The PDK used here is IHP SG13G2 with a modified .lib file: the timing, capacitance and power values were changed, while the .lef, .gds and wire RC files are unchanged. All results below are for the modified .lib, and differ from what the original PDK gives.

==> config.mk <==
export PLATFORM = ihp-sg13g2
export DESIGN_NAME = actuator_cmd_arbiter
export DESIGN_NICKNAME = d
export VERILOG_FILES = /design/src/rtl/actuator_cmd_arbiter.sv
export SDC_FILE = /design/constraint.sdc
export NUM_CORES = 1
export LEC_CHECK = 0
export ABC_AREA = 1
export CORE_MARGIN = 24
export CORE_UTILIZATION = 60
export CTS_CLUSTER_SIZE = 5
export DETAILED_ROUTE_END_ITERATION = 10
export DONT_BUFFER_PORTS = 1
export LIB_FILES = /design/modified/sg13g2_stdcell_typ_1p20V_25C.lib
export PLACE_DENSITY = 0.78
export SLEW_MARGIN = 5
export SYNTH_ARGS = -nofsm -noshare
export SYNTH_HDL_FRONTEND = slang
export SYNTH_SLANG_ARGS = --single-unit
==> constraint.sdc <==
create_clock -name clk -period 1.1 [get_ports clk]
set_input_delay 0.165 -clock clk [delete_from_list [all_inputs] [get_ports clk]]
set_output_delay 0.165 -clock clk [all_outputs]
set_load 0.05 [all_outputs]
==> src/rtl/actuator_cmd_arbiter.sv <==
// Three-requester arbiter for the actuator command bus: emergency requester 0 always wins,
// requesters 1/2 share the bus round-robin with a minimum hold time and a one-cycle guard gap.
module actuator_cmd_arbiter #(
    parameter int unsigned HOLD_CYCLES = 4
) (
    input  logic       clk,
    input  logic       rst,
    input  logic       req0,
    input  logic [5:0] req0_cmd,
    input  logic       req1,
    input  logic [5:0] req1_cmd,
    input  logic       req2,
    input  logic [5:0] req2_cmd,
    output logic [2:0] grant,
    output logic [1:0] acceleration,
    output logic [1:0] steering,
    output logic [1:0] indicators,
    output logic       busy,
    output logic [7:0] preempt_count
);

    localparam int unsigned CMD_W = 6;
    localparam int unsigned CNT_W = 4;
    localparam int unsigned PC_W  = 8;
    localparam logic [CNT_W-1:0] HOLD_LOAD = CNT_W'(HOLD_CYCLES - 1);
    localparam logic [PC_W-1:0]  PC_MAX    = '1;

    typedef struct packed {
        logic [1:0] accel;
        logic [1:0] steer;
        logic [1:0] ind;
    } cmd_t;

    localparam cmd_t SAFE_CMD = cmd_t'(CMD_W'(6'b01_00_00));

    typedef enum logic [1:0] {IDLE, GRANT, GUARD} state_t;

    state_t           state;
    cmd_t             cmd_q;
    logic [CNT_W-1:0] hold_cnt;
    logic             rr_last2;   // 1: requester 2 was served last among {1,2}

    logic [2:0] pick_c;
    cmd_t       pick_cmd_c;
    cmd_t       owner_cmd_c;
    logic       owner_req_c;
    logic       other_req_c;

    function automatic cmd_t sel_cmd(input logic [2:0] sel, input logic [5:0] c0,
                                     input logic [5:0] c1, input logic [5:0] c2);
        cmd_t r;
        r = cmd_t'(c0);
        if (sel[1]) r = cmd_t'(c1);
        if (sel[2]) r = cmd_t'(c2);
        return r;
    endfunction

    // Winner for a fresh arbitration out of IDLE
    always_comb begin
        pick_c = 3'b000;
        if (req0)              pick_c = 3'b001;
        else if (req1 && req2) pick_c = rr_last2 ? 3'b010 : 3'b100;
        else if (req1)         pick_c = 3'b010;
        else if (req2)         pick_c = 3'b100;
    end

    always_comb begin
        pick_cmd_c  = sel_cmd(pick_c, req0_cmd, req1_cmd, req2_cmd);
        owner_cmd_c = sel_cmd(grant, req0_cmd, req1_cmd, req2_cmd);
        owner_req_c = |(grant & {req2, req1, req0});
        other_req_c = grant[1] ? req2 : req1;
    end

    always_ff @(posedge clk) begin
        if (rst) begin
            state         <= IDLE;
            grant         <= 3'b000;
            cmd_q         <= SAFE_CMD;
            hold_cnt      <= '0;
            preempt_count <= '0;
            rr_last2      <= 1'b1;
        end else begin
            case (state)
                IDLE: begin
                    if (|pick_c) begin
                        state    <= GRANT;
                        grant    <= pick_c;
                        cmd_q    <= pick_cmd_c;
                        hold_cnt <= HOLD_LOAD;
                        if (pick_c[1]) rr_last2 <= 1'b0;
                        if (pick_c[2]) rr_last2 <= 1'b1;
                    end
                end
                GRANT: begin
                    if (req0 && !grant[0]) begin
                        grant    <= 3'b001;
                        cmd_q    <= cmd_t'(req0_cmd);
                        hold_cnt <= HOLD_LOAD;
                        if (preempt_count != PC_MAX) preempt_count <= preempt_count + PC_W'(1);
                    end else if (!owner_req_c ||
                                 (!grant[0] && hold_cnt == '0 && other_req_c)) begin
                        state <= GUARD;
                        grant <= 3'b000;
                        cmd_q <= SAFE_CMD;
                    end else begin
                        cmd_q <= owner_cmd_c;
                        if (hold_cnt != '0) hold_cnt <= hold_cnt - CNT_W'(1);
                    end
                end
                GUARD: begin
                    if (req0) begin
                        state    <= GRANT;
                        grant    <= 3'b001;
                        cmd_q    <= cmd_t'(req0_cmd);
                        hold_cnt <= HOLD_LOAD;
                    end else begin
                        state <= IDLE;
                    end
                end
                default: begin
                    state <= IDLE;
                    grant <= 3'b000;
                    cmd_q <= SAFE_CMD;
                end
            endcase
        end
    end

    assign busy         = (state != IDLE);
    assign acceleration = cmd_q.accel;
    assign steering     = cmd_q.steer;
    assign indicators   = cmd_q.ind;

endmodule

==> ihp-sg13g2_excerpts/config.mk <==
# From ihp-sg13g2/config.mk (excerpt)
# The design's config.mk overrides what is set with ?=.
export DONT_USE_CELLS += \
sg13g2_lgcp_1 \
sg13g2_sighold \
sg13g2_slgcp_1 \
sg13g2_dfrbp_2
export MIN_ROUTING_LAYER    ?= Metal2
export MAX_ROUTING_LAYER    ?= Metal5
==> ihp-sg13g2_excerpts/tech.lef <==
# From ihp-sg13g2/lef/sg13g2_tech.lef (excerpt)
LAYER Metal2
  TYPE ROUTING ;
  DIRECTION VERTICAL ;
  PITCH 0.48 ;
  WIDTH 0.20 ;
END Metal2
LAYER Metal3
  TYPE ROUTING ;
  DIRECTION HORIZONTAL ;
  PITCH 0.42 ;
  WIDTH 0.20 ;
END Metal3
LAYER Metal4
  TYPE ROUTING ;
  DIRECTION VERTICAL ;
  PITCH 0.48 ;
  WIDTH 0.20 ;
END Metal4
LAYER Metal5
  TYPE ROUTING ;
  DIRECTION HORIZONTAL ;
  PITCH 0.42 ;
  WIDTH 0.20 ;
END Metal5
# From ihp-sg13g2/lef/sg13g2_stdcell.lef (excerpt)
SITE CoreSite
  CLASS CORE ;
  SIZE 0.48 BY 3.78 ;
END CoreSite
==> ihp-sg13g2_excerpts/setRC.tcl <==
# From ihp-sg13g2/setRC.tcl (excerpt)
# Resistance in kohm and capacitance in pF, per um of wire. Final timing uses extracted values instead.
set_layer_rc -layer Metal2 -resistance 2.53519E-03 -capacitance 1.69121E-04
set_layer_rc -layer Metal3 -resistance 1.54329E-03 -capacitance 1.82832E-04
set_layer_rc -layer Metal4 -resistance 6.31424E-04 -capacitance 1.66454E-04
set_layer_rc -layer Metal5 -resistance 6.84051E-04 -capacitance 8.57431E-05
set_wire_rc -signal -resistance 2.07259E-03 -capacitance 1.73072E-04
set_wire_rc -clock -resistance 2.48603E-03 -capacitance 1.44812E-04
==> ihp-sg13g2_excerpts/modified/cells.lib <==
/* modified .lib (not the original values) */
/* Excerpt of the modified library that the flow read. It holds, for a selection of cell families,
   the type with the most instances after synthesis of run 1. It also covers part of the worst setup
   path after synthesis of run 1. Delay tables are given for some arcs of that path, cut to the rows
   and columns near its slews and loads. The other tables are samples, cut to their first index
   points. Everything else is left out. */
/* /design/modified/sg13g2_stdcell_typ_1p20V_25C.lib (modified) */
library (sg13g2_stdcell_typ_1p20V_25C) {
  delay_model : table_lookup;
  capacitive_load_unit (1,pf);
  leakage_power_unit : "1pW";
  time_unit : "1ns";
  voltage_unit : "1V";
  nom_voltage : 1.2;
  power_lut_template (POWER_7x7ds1) {
    variable_1 : input_transition_time;
    variable_2 : total_output_net_capacitance;
  }
  lu_table_template (TIMING_DELAY_7x7ds1) {
    variable_1 : input_net_transition;
    variable_2 : total_output_net_capacitance;
  }
  power_lut_template (passive_POWER_7x1ds1) {
    variable_1 : input_transition_time;
  }
  cell (sg13g2_a21oi_1) {
    area : 9.072;
    cell_leakage_power : 146.531;
    pin (Y) {
      direction : "output";
      function : "!((A1*A2)+B1)";
      timing () {
        related_pin : "A1";
        timing_sense : negative_unate;
        timing_type : combinational;
        cell_rise (TIMING_DELAY_7x7ds1) {
          index_1 ("0.0186, 0.0966");
          index_2 ("0.001, 0.0234, 0.039");
          values ( \
            "0.0375282, 0.142962, 0.214989", \
            "0.0581182, 0.16893, 0.241295" \
          );
        }
      }
    }
    pin (A1) {
      direction : "input";
      capacitance : 0.00301392;
    }
    pin (A2) {
      direction : "input";
      capacitance : 0.00304949;
    }
    pin (B1) {
      direction : "input";
      capacitance : 0.00287829;
    }
  }
  cell (sg13g2_buf_8) {
    area : 23.5872;
    cell_leakage_power : 685.763;
    pin (X) {
      direction : "output";
      function : "A";
      timing () {
        related_pin : "A";
        timing_sense : positive_unate;
        timing_type : combinational;
        cell_rise (TIMING_DELAY_7x7ds1) {
          index_1 ("0.0186, 0.0966, 0.174");
          index_2 ("0.001, 0.1872");
          values ( \
            "0.0296113, 0.0682168", \
            "0.0496496, 0.0888784", \
            "0.0626863, 0.102956" \
          );
        }
      }
    }
    pin (A) {
      direction : "input";
      capacitance : 0.00625302;
    }
  }
  cell (sg13g2_dfrbpq_1) {
    area : 48.9888;
    cell_leakage_power : 484.99;
    pin (Q) {
      direction : "output";
      function : "IQ";
      timing () {
        related_pin : "CLK";
        timing_sense : non_unate;
        timing_type : rising_edge;
        cell_rise (TIMING_DELAY_7x7ds1) {
          index_1 ("0.0186, 0.0966");
          index_2 ("0.039, 0.0648");
          values ( \
            "0.156274, 0.198678", \
            "0.178849, 0.221041" \
          );
        }
      }
    }
    pin (CLK) {
      direction : "input";
      capacitance : 0.00221574;
      internal_power () {
        rise_power (passive_POWER_7x1ds1) {
          index_1 ("0.0186, 0.0966, 0.174");
          values ( \
            "0.0185586, 0.0179096, 0.017954" \
          );
        }
      }
    }
    pin (D) {
      direction : "input";
      capacitance : 0.0011357;
    }
    pin (RESET_B) {
      direction : "input";
      capacitance : 0.00406933;
    }
    ff (IQ,IQN) {
      clear : "RESET_B'";
      clocked_on : "CLK";
      next_state : "D";
    }
  }
  cell (sg13g2_inv_1) {
    area : 5.4432;
    cell_leakage_power : 76.2339;
    pin (Y) {
      direction : "output";
      function : "!(A)";
      timing () {
        related_pin : "A";
        timing_sense : negative_unate;
        timing_type : combinational;
        cell_rise (TIMING_DELAY_7x7ds1) {
          index_1 ("0.0186, 0.0966");
          index_2 ("0.001, 0.0234");
          values ( \
            "0.0154235, 0.0636727", \
            "0.0298751, 0.0955342" \
          );
        }
      }
    }
    pin (A) {
      direction : "input";
      capacitance : 0.00278143;
    }
  }
  cell (sg13g2_mux2_1) {
    area : 18.144;
    cell_leakage_power : 298.07;
    pin (X) {
      direction : "output";
      function : "(!S*A0)+(S*A1)";
      timing () {
        related_pin : "A0";
        timing_sense : positive_unate;
        timing_type : combinational;
        cell_rise (TIMING_DELAY_7x7ds1) {
          index_1 ("0.0186, 0.0966, 0.174");
          index_2 ("0.001, 0.0234");
          values ( \
            "0.0381036, 0.0721638", \
            "0.0552318, 0.0894524", \
            "0.0668874, 0.101539" \
          );
        }
      }
    }
    pin (A0) {
      direction : "input";
      capacitance : 0.00250249;
    }
    pin (A1) {
      direction : "input";
      capacitance : 0.00259615;
    }
    pin (S) {
      direction : "input";
      capacitance : 0.00454528;
    }
  }
  cell (sg13g2_nand2_1) {
    area : 7.2576;
    cell_leakage_power : 79.6207;
    pin (Y) {
      direction : "output";
      function : "!(A*B)";
      timing () {
        related_pin : "A";
        timing_sense : negative_unate;
        timing_type : combinational;
        cell_fall (TIMING_DELAY_7x7ds1) {
          index_1 ("0.0186, 0.0966");
          index_2 ("0.001, 0.0234");
          values ( \
            "0.0202, 0.0831751", \
            "0.0354639, 0.110951" \
          );
        }
      }
      internal_power () {
        related_pin : "B";
        rise_power (POWER_7x7ds1) {
          index_1 ("0.0186, 0.0966, 0.174");
          index_2 ("0.001, 0.0234, 0.039");
          values ( \
            "0.00172634, 0.00185691, 0.00183506", \
            "0.00159133, 0.00173643, 0.00174103", \
            "0.00169429, 0.00168186, 0.0017147" \
          );
        }
      }
    }
    pin (A) {
      direction : "input";
      capacitance : 0.00253962;
    }
    pin (B) {
      direction : "input";
      capacitance : 0.00262075;
    }
  }
  cell (sg13g2_nand2_2) {
    area : 10.8864;
    pin (Y) {
      direction : "output";
      function : "!(A*B)";
      timing () {
        related_pin : "A";
        timing_sense : negative_unate;
        timing_type : combinational;
        cell_fall (TIMING_DELAY_7x7ds1) {
          index_1 ("0.0186, 0.0966, 0.174");
          index_2 ("0.001, 0.0468");
          values ( \
            "0.0185985, 0.0860863", \
            "0.032605, 0.113823", \
            "0.0405078, 0.137915" \
          );
        }
      }
    }
    pin (A) {
      direction : "input";
      capacitance : 0.00492063;
    }
    pin (B) {
      direction : "input";
      capacitance : 0.00502755;
    }
  }
  cell (sg13g2_nand3_1) {
    area : 9.072;
    pin (Y) {
      direction : "output";
      function : "!(A*B*C)";
      timing () {
        related_pin : "A";
        timing_sense : negative_unate;
        timing_type : combinational;
        cell_fall (TIMING_DELAY_7x7ds1) {
          index_1 ("0.0966, 0.174");
          index_2 ("0.001, 0.0234");
          values ( \
            "0.0465118, 0.145444", \
            "0.0573742, 0.16906" \
          );
        }
      }
    }
    pin (A) {
      direction : "input";
      capacitance : 0.0025342;
    }
    pin (B) {
      direction : "input";
      capacitance : 0.00264835;
    }
    pin (C) {
      direction : "input";
      capacitance : 0.00262167;
    }
  }
  cell (sg13g2_nor2_1) {
    area : 7.2576;
    cell_leakage_power : 119.41;
    pin (Y) {
      direction : "output";
      function : "!(A+B)";
      internal_power () {
        related_pin : "B";
        rise_power (POWER_7x7ds1) {
          index_1 ("0.0186, 0.0966");
          index_2 ("0.001, 0.0234");
          values ( \
            "0.00223291, 0.00265055", \
            "0.00214952, 0.00239736" \
          );
        }
      }
    }
    pin (A) {
      direction : "input";
      capacitance : 0.00209807;
    }
    pin (B) {
      direction : "input";
      capacitance : 0.00201415;
    }
  }
  cell (sg13g2_nor2_2) {
    area : 10.8864;
    pin (Y) {
      direction : "output";
      function : "!(A+B)";
      timing () {
        related_pin : "B";
        timing_sense : negative_unate;
        timing_type : combinational;
        cell_rise (TIMING_DELAY_7x7ds1) {
          index_1 ("0.0186, 0.0966");
          index_2 ("0.001, 0.0234");
          values ( \
            "0.0211214, 0.0675357", \
            "0.0350777, 0.0906046" \
          );
        }
      }
    }
    pin (A) {
      direction : "input";
      capacitance : 0.00400429;
    }
    pin (B) {
      direction : "input";
      capacitance : 0.00386698;
    }
  }
  cell (sg13g2_o21ai_1) {
    area : 9.072;
    cell_leakage_power : 120.308;
    pin (Y) {
      direction : "output";
      function : "!((A1+A2)*B1)";
      timing () {
        related_pin : "A1";
        timing_sense : negative_unate;
        timing_type : combinational;
        cell_rise (TIMING_DELAY_7x7ds1) {
          index_1 ("0.0186, 0.0966");
          index_2 ("0.001, 0.0234");
          values ( \
            "0.051468, 0.172193", \
            "0.0734182, 0.197145" \
          );
        }
      }
    }
    pin (A1) {
      direction : "input";
      capacitance : 0.00279839;
    }
    pin (A2) {
      direction : "input";
      capacitance : 0.0027727;
    }
    pin (B1) {
      direction : "input";
      capacitance : 0.00266399;
    }
  }
  cell (sg13g2_tiehi) {
    area : 7.2576;
    cell_leakage_power : 51.0982;
    pin (L_HI) {
      direction : "output";
      function : "1";
    }
  }
  cell (sg13g2_xnor2_1) {
    area : 14.5152;
    cell_leakage_power : 268.778;
    pin (Y) {
      direction : "output";
      function : "!(A^B)";
      timing () {
        related_pin : "A";
        timing_sense : non_unate;
        timing_type : combinational;
        cell_rise (TIMING_DELAY_7x7ds1) {
          index_1 ("0.0186, 0.0966, 0.174");
          index_2 ("0.001, 0.0234, 0.039");
          values ( \
            "0.0353575, 0.12117, 0.179626", \
            "0.0532596, 0.142079, 0.200771", \
            "0.0643807, 0.160139, 0.219338" \
          );
        }
      }
    }
    pin (A) {
      direction : "input";
      capacitance : 0.00466609;
    }
    pin (B) {
      direction : "input";
      capacitance : 0.0042233;
    }
  }
}
# results with the modified .lib
The excerpt's cells in the synthesized netlist of run 1

Cells by type:

| cell             | number | total area (sq um) |
|---|---|---|
| nand2_1          | 58     | 420.9 |
| nor2_1           | 54     | 391.9 |
| inv_1            | 30     | 163.3 |
| dfrbpq_1         | 24     | 1175.7 |
| nand3_1          | 19     | 172.4 |
| nor2_2           | 16     | 174.2 |
| o21ai_1          | 13     | 117.9 |
| nand2_2          | 6      | 65.3 |
| a21oi_1          | 6      | 54.4 |
| buf_8            | 4      | 94.3 |
| mux2_1           | 4      | 72.6 |
| xnor2_1          | 3      | 43.5 |
| tiehi            | 1      | 7.3 |
| other types (13) | 40     | 402.8 |
| all cells        | 278    | 3356.6 |

Slew, load and delay along the worst setup path after synthesis of run 1

No wires, ideal clock.

Path kind: flip-flop to flip-flop
Clock arrival at the launching flip-flop: 0.0000 ns

Arcs:

| cell     | pins     | edges        | slew at the input (ns) | fanout | output load (pF) | cell delay (ns) |
|---|---|---|---|---|---|---|
| dfrbpq_1 | CLK -> Q | rise -> rise | 0.0000                 | 5      | 0.0600           | 0.1855 |
| nand3_1  | A -> Y   | rise -> fall | 0.1475                 | 4      | 0.0097           | 0.0956 |
| nor3_2   | C -> Y   | fall -> rise | 0.0812                 | 3      | 0.0105           | 0.0741 |
| nand2_2  | A -> Y   | rise -> fall | 0.0745                 | 2      | 0.0067           | 0.0383 |
| nor2_2   | B -> Y   | fall -> rise | 0.0320                 | 6      | 0.0142           | 0.0519 |
| nor3_1   | C -> Y   | rise -> fall | 0.0528                 | 2      | 0.0047           | 0.0299 |
| inv_1    | A -> Y   | fall -> rise | 0.0223                 | 1      | 0.0026           | 0.0196 |
| nand2_1  | A -> Y   | rise -> fall | 0.0147                 | 1      | 0.0038           | 0.0271 |
| nor2_2   | B -> Y   | fall -> rise | 0.0223                 | 1      | 0.0011           | 0.0220 |

Data arrival time: 0.5440 ns
Required time: 1.0325 ns
Setup slack: 0.4885 ns

# results with the modified .lib
==> impl_metrics.csv, run 1 <==
group,metric,value,unit
run_status,outcome,"completed",
timing,period_minus_slack,0.747,ns
route,drc_errors,0,
yosys,netlist_instances,278,
placement,dp_slack,0.367,ns
clocking,cts-root-buf,"buf_4",
layout,multiInputGateArea,1850,µm²
yosys,netlist.top_cell.by_area,"dfrbpq_1",
global_route,grt_max_degree,11,
timing,whs,0.104,ns
worst_setup_path,start_kind,"flop",
route,num_vias,1654,
timing,tns,0,ns
worst_setup_path,r2r-start,"grant[0]",
route,wl_metal3,2.64,mm
floorplanning,rows,19,
route,viasPerCell,5.44,
layout,layout_commonest_cell,"nand2_1",
yosys,ys_types,26,
global_route,track_usage,0.0581,
route,drt-total-wl,6.25,mm
power_and_ir_drop,powerDensity,866,nW/µm²
route,metal4WireLength,171,µm
worst_setup_path,crit_chain,"inv_4 -> nand2_2 -> inv_1 -> nor2_2 -> nand3_1 -> nand2_2 -> nand2_1 -> nor2b_1",
yosys,ys_seq_elements,24,
power_and_ir_drop,vdd_ir_drop_max,9020,µV
floorplanning,dieArea,15100,µm²
power_and_ir_drop,swShare,0.163,
worst_setup_path,slowest_delay,0.21,ns
flow_run,drv_cap,0,
floorplanning,die-height,123,µm
yosys,yosys_warnings,1,
power_and_ir_drop,power_frac_clock,0.142,
layout,syn2layout_area_growth,4.70,%
layout,fillerInstances,320,
worst_setup_path,crit_required,1.13,ns
worst_setup_path,reg2reg_slack,0.35,ns
layout,antenna_cells,0,
clocking,cts_setup_buffers,0,
timing,maxSlewHeadroom,0.910,
layout,layout-drive-gt1-share,0.122,
layout,fin_cells,304,
clocking,clkTransAtPathRegs,0.02,ns
floorplanning,nWellTaps,0,
route,drtIter0Drc,91,
worst_setup_path,cp_common_cell,"nand2_2",
power_and_ir_drop,leakagePower,114,nW
timing,fin_ws,0.353,ns
floorplanning,dieWidth,123,µm
placement,portBuffers,0,
floorplanning,io-pin-count,41,
worst_hold_path,min_to,"preempt_count[5]",
global_route,grt_pass1_wl,10.1,mm
clocking,cts_repair_resize_count,0,
worst_setup_path,critPathKind,"flop to flop",
timing,finalClockSkew,0.00447,ns
layout,seq_area,1180,µm²
floorplanning,core_area,5340,µm²
floorplanning,initial_core_util,0.628,
clocking,cts.htree.levels,2,
timing,worst_pin_slew,0.226,ns
route,drtPass1Iterations,4,
worst_setup_path,crit_slowest_cell,"dfrbpq_1",
worst_hold_path,worstHoldPathType,"primary input to flop",
placement,place_inst,299,
power_and_ir_drop,internal_power,2.55,mW
worst_setup_path,r2r_cells,8,
clocking,cts_buffers,5,
worst_setup_path,cp.arrival,0.78,ns
worst_setup_path,end_kind,"flop",
clocking,clockBufferDepth,2,
layout,finalNetCount,329,
placement,hpwlAfterDp,5.17,mm
timing,period_share,0.679,
yosys,yosysTopAreaCellShare,0.350,
global_route,antenna_found_initial,0,
power_and_ir_drop,pwr-share-comb,0.120,
route,drtAntennaViolNets,0,
yosys,yosys-top-cells-area,"dfrbpq_1 35%, nand2_1 13%, nor2_1 12%",
route,wl_per_cell,20.6,µm
power_and_ir_drop,power_frac_seq,0.738,
clocking,cts_tree,"done",
layout,utilization,0.658,
yosys,avgSynthCellArea,12.1,µm²
timing,fmax,1340,MHz
timing,setup_violations,0,
global_route,first_global_vias,1648,
timing,finalHoldViolCount,0,
yosys,synth_seq_area_share,0.350,
clocking,holdBufCountCts,0,
worst_setup_path,r2r_end,"grant[0]",
layout,layout_common_cells,"58 x nand2_1, 54 x nor2_1, 30 x inv_1",
placement,place.gp.congestion,0.460,
route,wl_metal2,3.44,mm
clocking,cts_sinks,24,
timing,drv_fanout,0,
worst_hold_path,worstHoldPathCells,1,
yosys,syn_area,3360,µm²
worst_setup_path,crit_fanout,8,
power_and_ir_drop,p_switching,0.497,mW
timing,drv_slew,0,
worst_hold_path,min_from,"rst",
clocking,clock_latency,0.10,ns
global_route,overflow,0,
timing,rsz0062_at_grt,"false",
-- layout make-up --
class	count	share of cell area
clock buffers	5	0.0207
repair buffers	5	0.0103
multi-input cells	211	0.525
tie cells	24	0.0496
inverters	35	0.0599
flip-flops and latches	24	0.335
-- cell families after synthesis --
family | after synthesis | synth area share
flops | 24 | 0.350
simple gates | 184 | 0.461
xor+xnor | 3 | 0.0130
mux | 4 | 0.0216
buf+inv | 42 | 0.0978
other cells | 1 | 0.00216
compound gates | 20 | 0.0546
-- per-stage QoR --
stage | power, mW | area, µm²
after floorplan | 2.58 | 3520
after global placement | 2.62 | 3440
after detailed placement | 2.62 | 3440
after CTS | 3.06 | 3510
after global routing | 3.16 | 3510
final | 3.04 | 3510
-- worst max-delay path by stage --
stage                                start          endpoint  slack [ns]  depth (start not counted)
after floorplan           preempt_count[0]  preempt_count[2]        0.49                          8
final                             grant[0]          grant[0]        0.35                          8
after global placement                req0       hold_cnt[0]        0.38                          9
after detailed placement          grant[0]     indicators[0]        0.37                          8
after global routing              grant[0]       steering[1]        0.28                          8
after CTS                         grant[0]       steering[1]        0.36                          8
-- flip-flops by register name, indices dropped and copies added, names as in the netlist --
signal         flops
acceleration       2
grant              3
hold_cnt           4
indicators         2
preempt_count      8
rr_last2           1
state              2
steering           2
-- critical path, delay by kind of cell (launching register included) --
kind,cells,cell delay (ns)
simple gates,6,0.39
flops,1,0.21
buf+inv,2,0.07
-- cell usage after synthesis (all sizes together) --
| library cell | instances |
|---|---|
| xnor2 | 3 |
| nor2 | 70 |
| nand2 | 64 |
| nand3 | 19 |
| nor3 | 17 |
| nor2b | 9 |
| tiehi | 1 |
| nand2b | 2 |
| nor4 | 1 |
| nand4 | 1 |
| o21ai | 13 |
| inv | 35 |
| a22oi | 1 |
| mux2 | 4 |
| nand3b | 1 |
| a21oi | 6 |
| dfrbpq | 24 |
| buf | 7 |
-- layer usage --
metal,share of wire,up-vias,GRT usage
Metal5,0,-,0
Metal1,-,915,-
Metal4,0.027,0,0
Metal3,0.42,37,0.0899
Metal2,0.55,702,0.149
-- power groups by stage --
stage                     Combinational [mW]  Sequential [mW]  Clock (mW)
final                                  0.366             2.25       0.432
after global routing                   0.420             2.25       0.487
after CTS                              0.364             2.25       0.448
after detailed placement               0.362             2.26           0
after global placement                 0.357             2.26           0
after floorplan                        0.331             2.25           0
Note: power is estimated with default switching activity, not from simulation.
==> run 2: changes to the inputs <==
- clock period: 1.1 -> 0.8 ns (I/O delays scaled with it)
# results with the modified .lib
==> impl_metrics.csv, run 2 (synthesis gave the netlist of run 1 again) <==
group,metric,value,unit
timing,finalClockSkew,0.00364,ns
placement,hpwlAfterDp,5.33,mm
floorplanning,nWellTaps,0,
global_route,track_usage,0.0605,
timing,rsz0062_at_grt,"false",
worst_setup_path,critPathKind,"flop to flop",
global_route,grt_max_degree,11,
timing,drv_fanout,0,
clocking,cts_setup_buffers,0,
worst_setup_path,end_kind,"flop",
route,drtPass1Iterations,4,
clocking,cts.htree.levels,2,
floorplanning,rows,19,
floorplanning,io-pin-count,41,
timing,maxSlewHeadroom,0.916,
layout,finalNetCount,340,
power_and_ir_drop,powerDensity,1170,nW/µm²
worst_setup_path,crit_required,0.83,ns
worst_setup_path,cp.arrival,0.67,ns
placement,portBuffers,0,
layout,layout_commonest_cell,"nand2_1",
placement,place.gp.congestion,0.472,
route,num_vias,1668,
clocking,cts-root-buf,"buf_4",
route,drt-total-wl,6.39,mm
clocking,clockBufferDepth,2,
clocking,clock_latency,0.09,ns
route,wl_metal3,2.74,mm
layout,seq_area,1180,µm²
clocking,holdBufCountCts,0,
timing,period_minus_slack,0.647,ns
route,drc_errors,0,
clocking,cts_repair_resize_count,0,
route,wl_metal2,3.37,mm
timing,drv_slew,0,
global_route,grt_pass1_wl,10.4,mm
timing,worst_pin_slew,0.211,ns
clocking,cts_buffers,5,
route,drtAntennaViolNets,0,
timing,fmax,1550,MHz
layout,largest_register_ffs,8,
clocking,clkTransAtPathRegs,0.02,ns
worst_hold_path,worstHoldPathType,"primary input to flop",
layout,reg_top3,"preempt_count (8), hold_cnt (4), grant (3)",
global_route,antenna_found_initial,0,
global_route,overflow,0,
timing,period_share,0.808,
layout,final_cell_area,3590,µm²
timing,finalHoldViolCount,0,
timing,tns,0,ns
worst_setup_path,start_kind,"flop",
layout,regMostFlops,"preempt_count",
clocking,cts_sinks,24,
route,viasPerCell,5.30,
power_and_ir_drop,leakagePower,110,nW
layout,layout-drive-gt1-share,0.117,
global_route,first_global_vias,1655,
power_and_ir_drop,vdd_ir_drop_max,10000,µV
floorplanning,dieArea,15100,µm²
run_status,outcome,"completed",
layout,antenna_cells,0,
layout,utilization,0.673,
route,drtIter0Drc,85,
layout,syn2layout_area_growth,7.08,%
placement,dpl_cell_area,3520,µm²
floorplanning,dieWidth,123,µm
clocking,cts_tree,"done",
route,maxUsedRoutingLayer,"Metal4",
route,metal4WireLength,269,µm
route,wl_per_cell,20.3,µm
timing,setup_violations,0,
floorplanning,die-height,123,µm
floorplanning,initial_core_util,0.628,
floorplanning,core_area,5340,µm²
layout,multiInputGateArea,1850,µm²
worst_setup_path,crit_fanout,8,
flow_run,drv_cap,0,
layout,layout_common_cells,"58 x nand2_1, 54 x nor2_1, 30 x inv_1",
layout,fillerInstances,332,
[run 2: cell count changes in the layout (fill, tap and decap cells not counted), sizes merged]
cell / before / now
buf: 10 / 21
[run 2: layer usage]
layer,vias to the layer above,track usage
Metal5,-,0
Metal2,685,0.160
Metal3,47,0.0899
Metal4,0,0
Metal1,936,-
[run 2: worst max-delay path, cell delays in order, from the launching register on]
cell and delay [ns]:
dfrbpq_1 0.14, inv_1 0.04, nand3_1 0.02, nor2b_2 0.14, buf_1 0.10, inv_4 0.03
nor3_1 0.07, nor2_1 0.03
[run 2: per-stage QoR]
step                hold slack, ns  total power [mW]  cells  setup WS (ns)
floorplan                    0.172              3.54    301          0.189
global placement             0.158              3.62    310          0.162
detailed placement           0.159              3.63    310          0.153
CTS                         0.0599              4.21    315          0.144
global route                0.0583              4.35    315         0.0402
finish                      0.0592              4.20    315          0.153
[run 2: final cells by class]
| type | count | share of cell area |
|---|---|---|
| flip-flops and latches | 24 | 0.327 |
| repair buffers | 16 | 0.0323 |
| inverters | 35 | 0.0586 |
| clock buffers | 5 | 0.0202 |
| tie cells | 24 | 0.0485 |
| multi-input cells | 211 | 0.513 |
[run 2: path summary, 6_finish.rpt]
check / from / to / slack, ns / cells after the start
worst max register to register: state[0] / steering[1] / 0.15 / 7
worst min-delay path: rst / preempt_count[5] / 0.06 / 1
worst min register to register: hold_cnt[1] / hold_cnt[1] / 0.19 / 2
worst max-delay path: state[0] / steering[1] / 0.15 / 7
[run 2: power breakdown]
part	switching (mW)	internal [mW]
sequential	0.122	2.93
clock	0.225	0.362
combinational	0.336	0.222
total	0.683	3.51
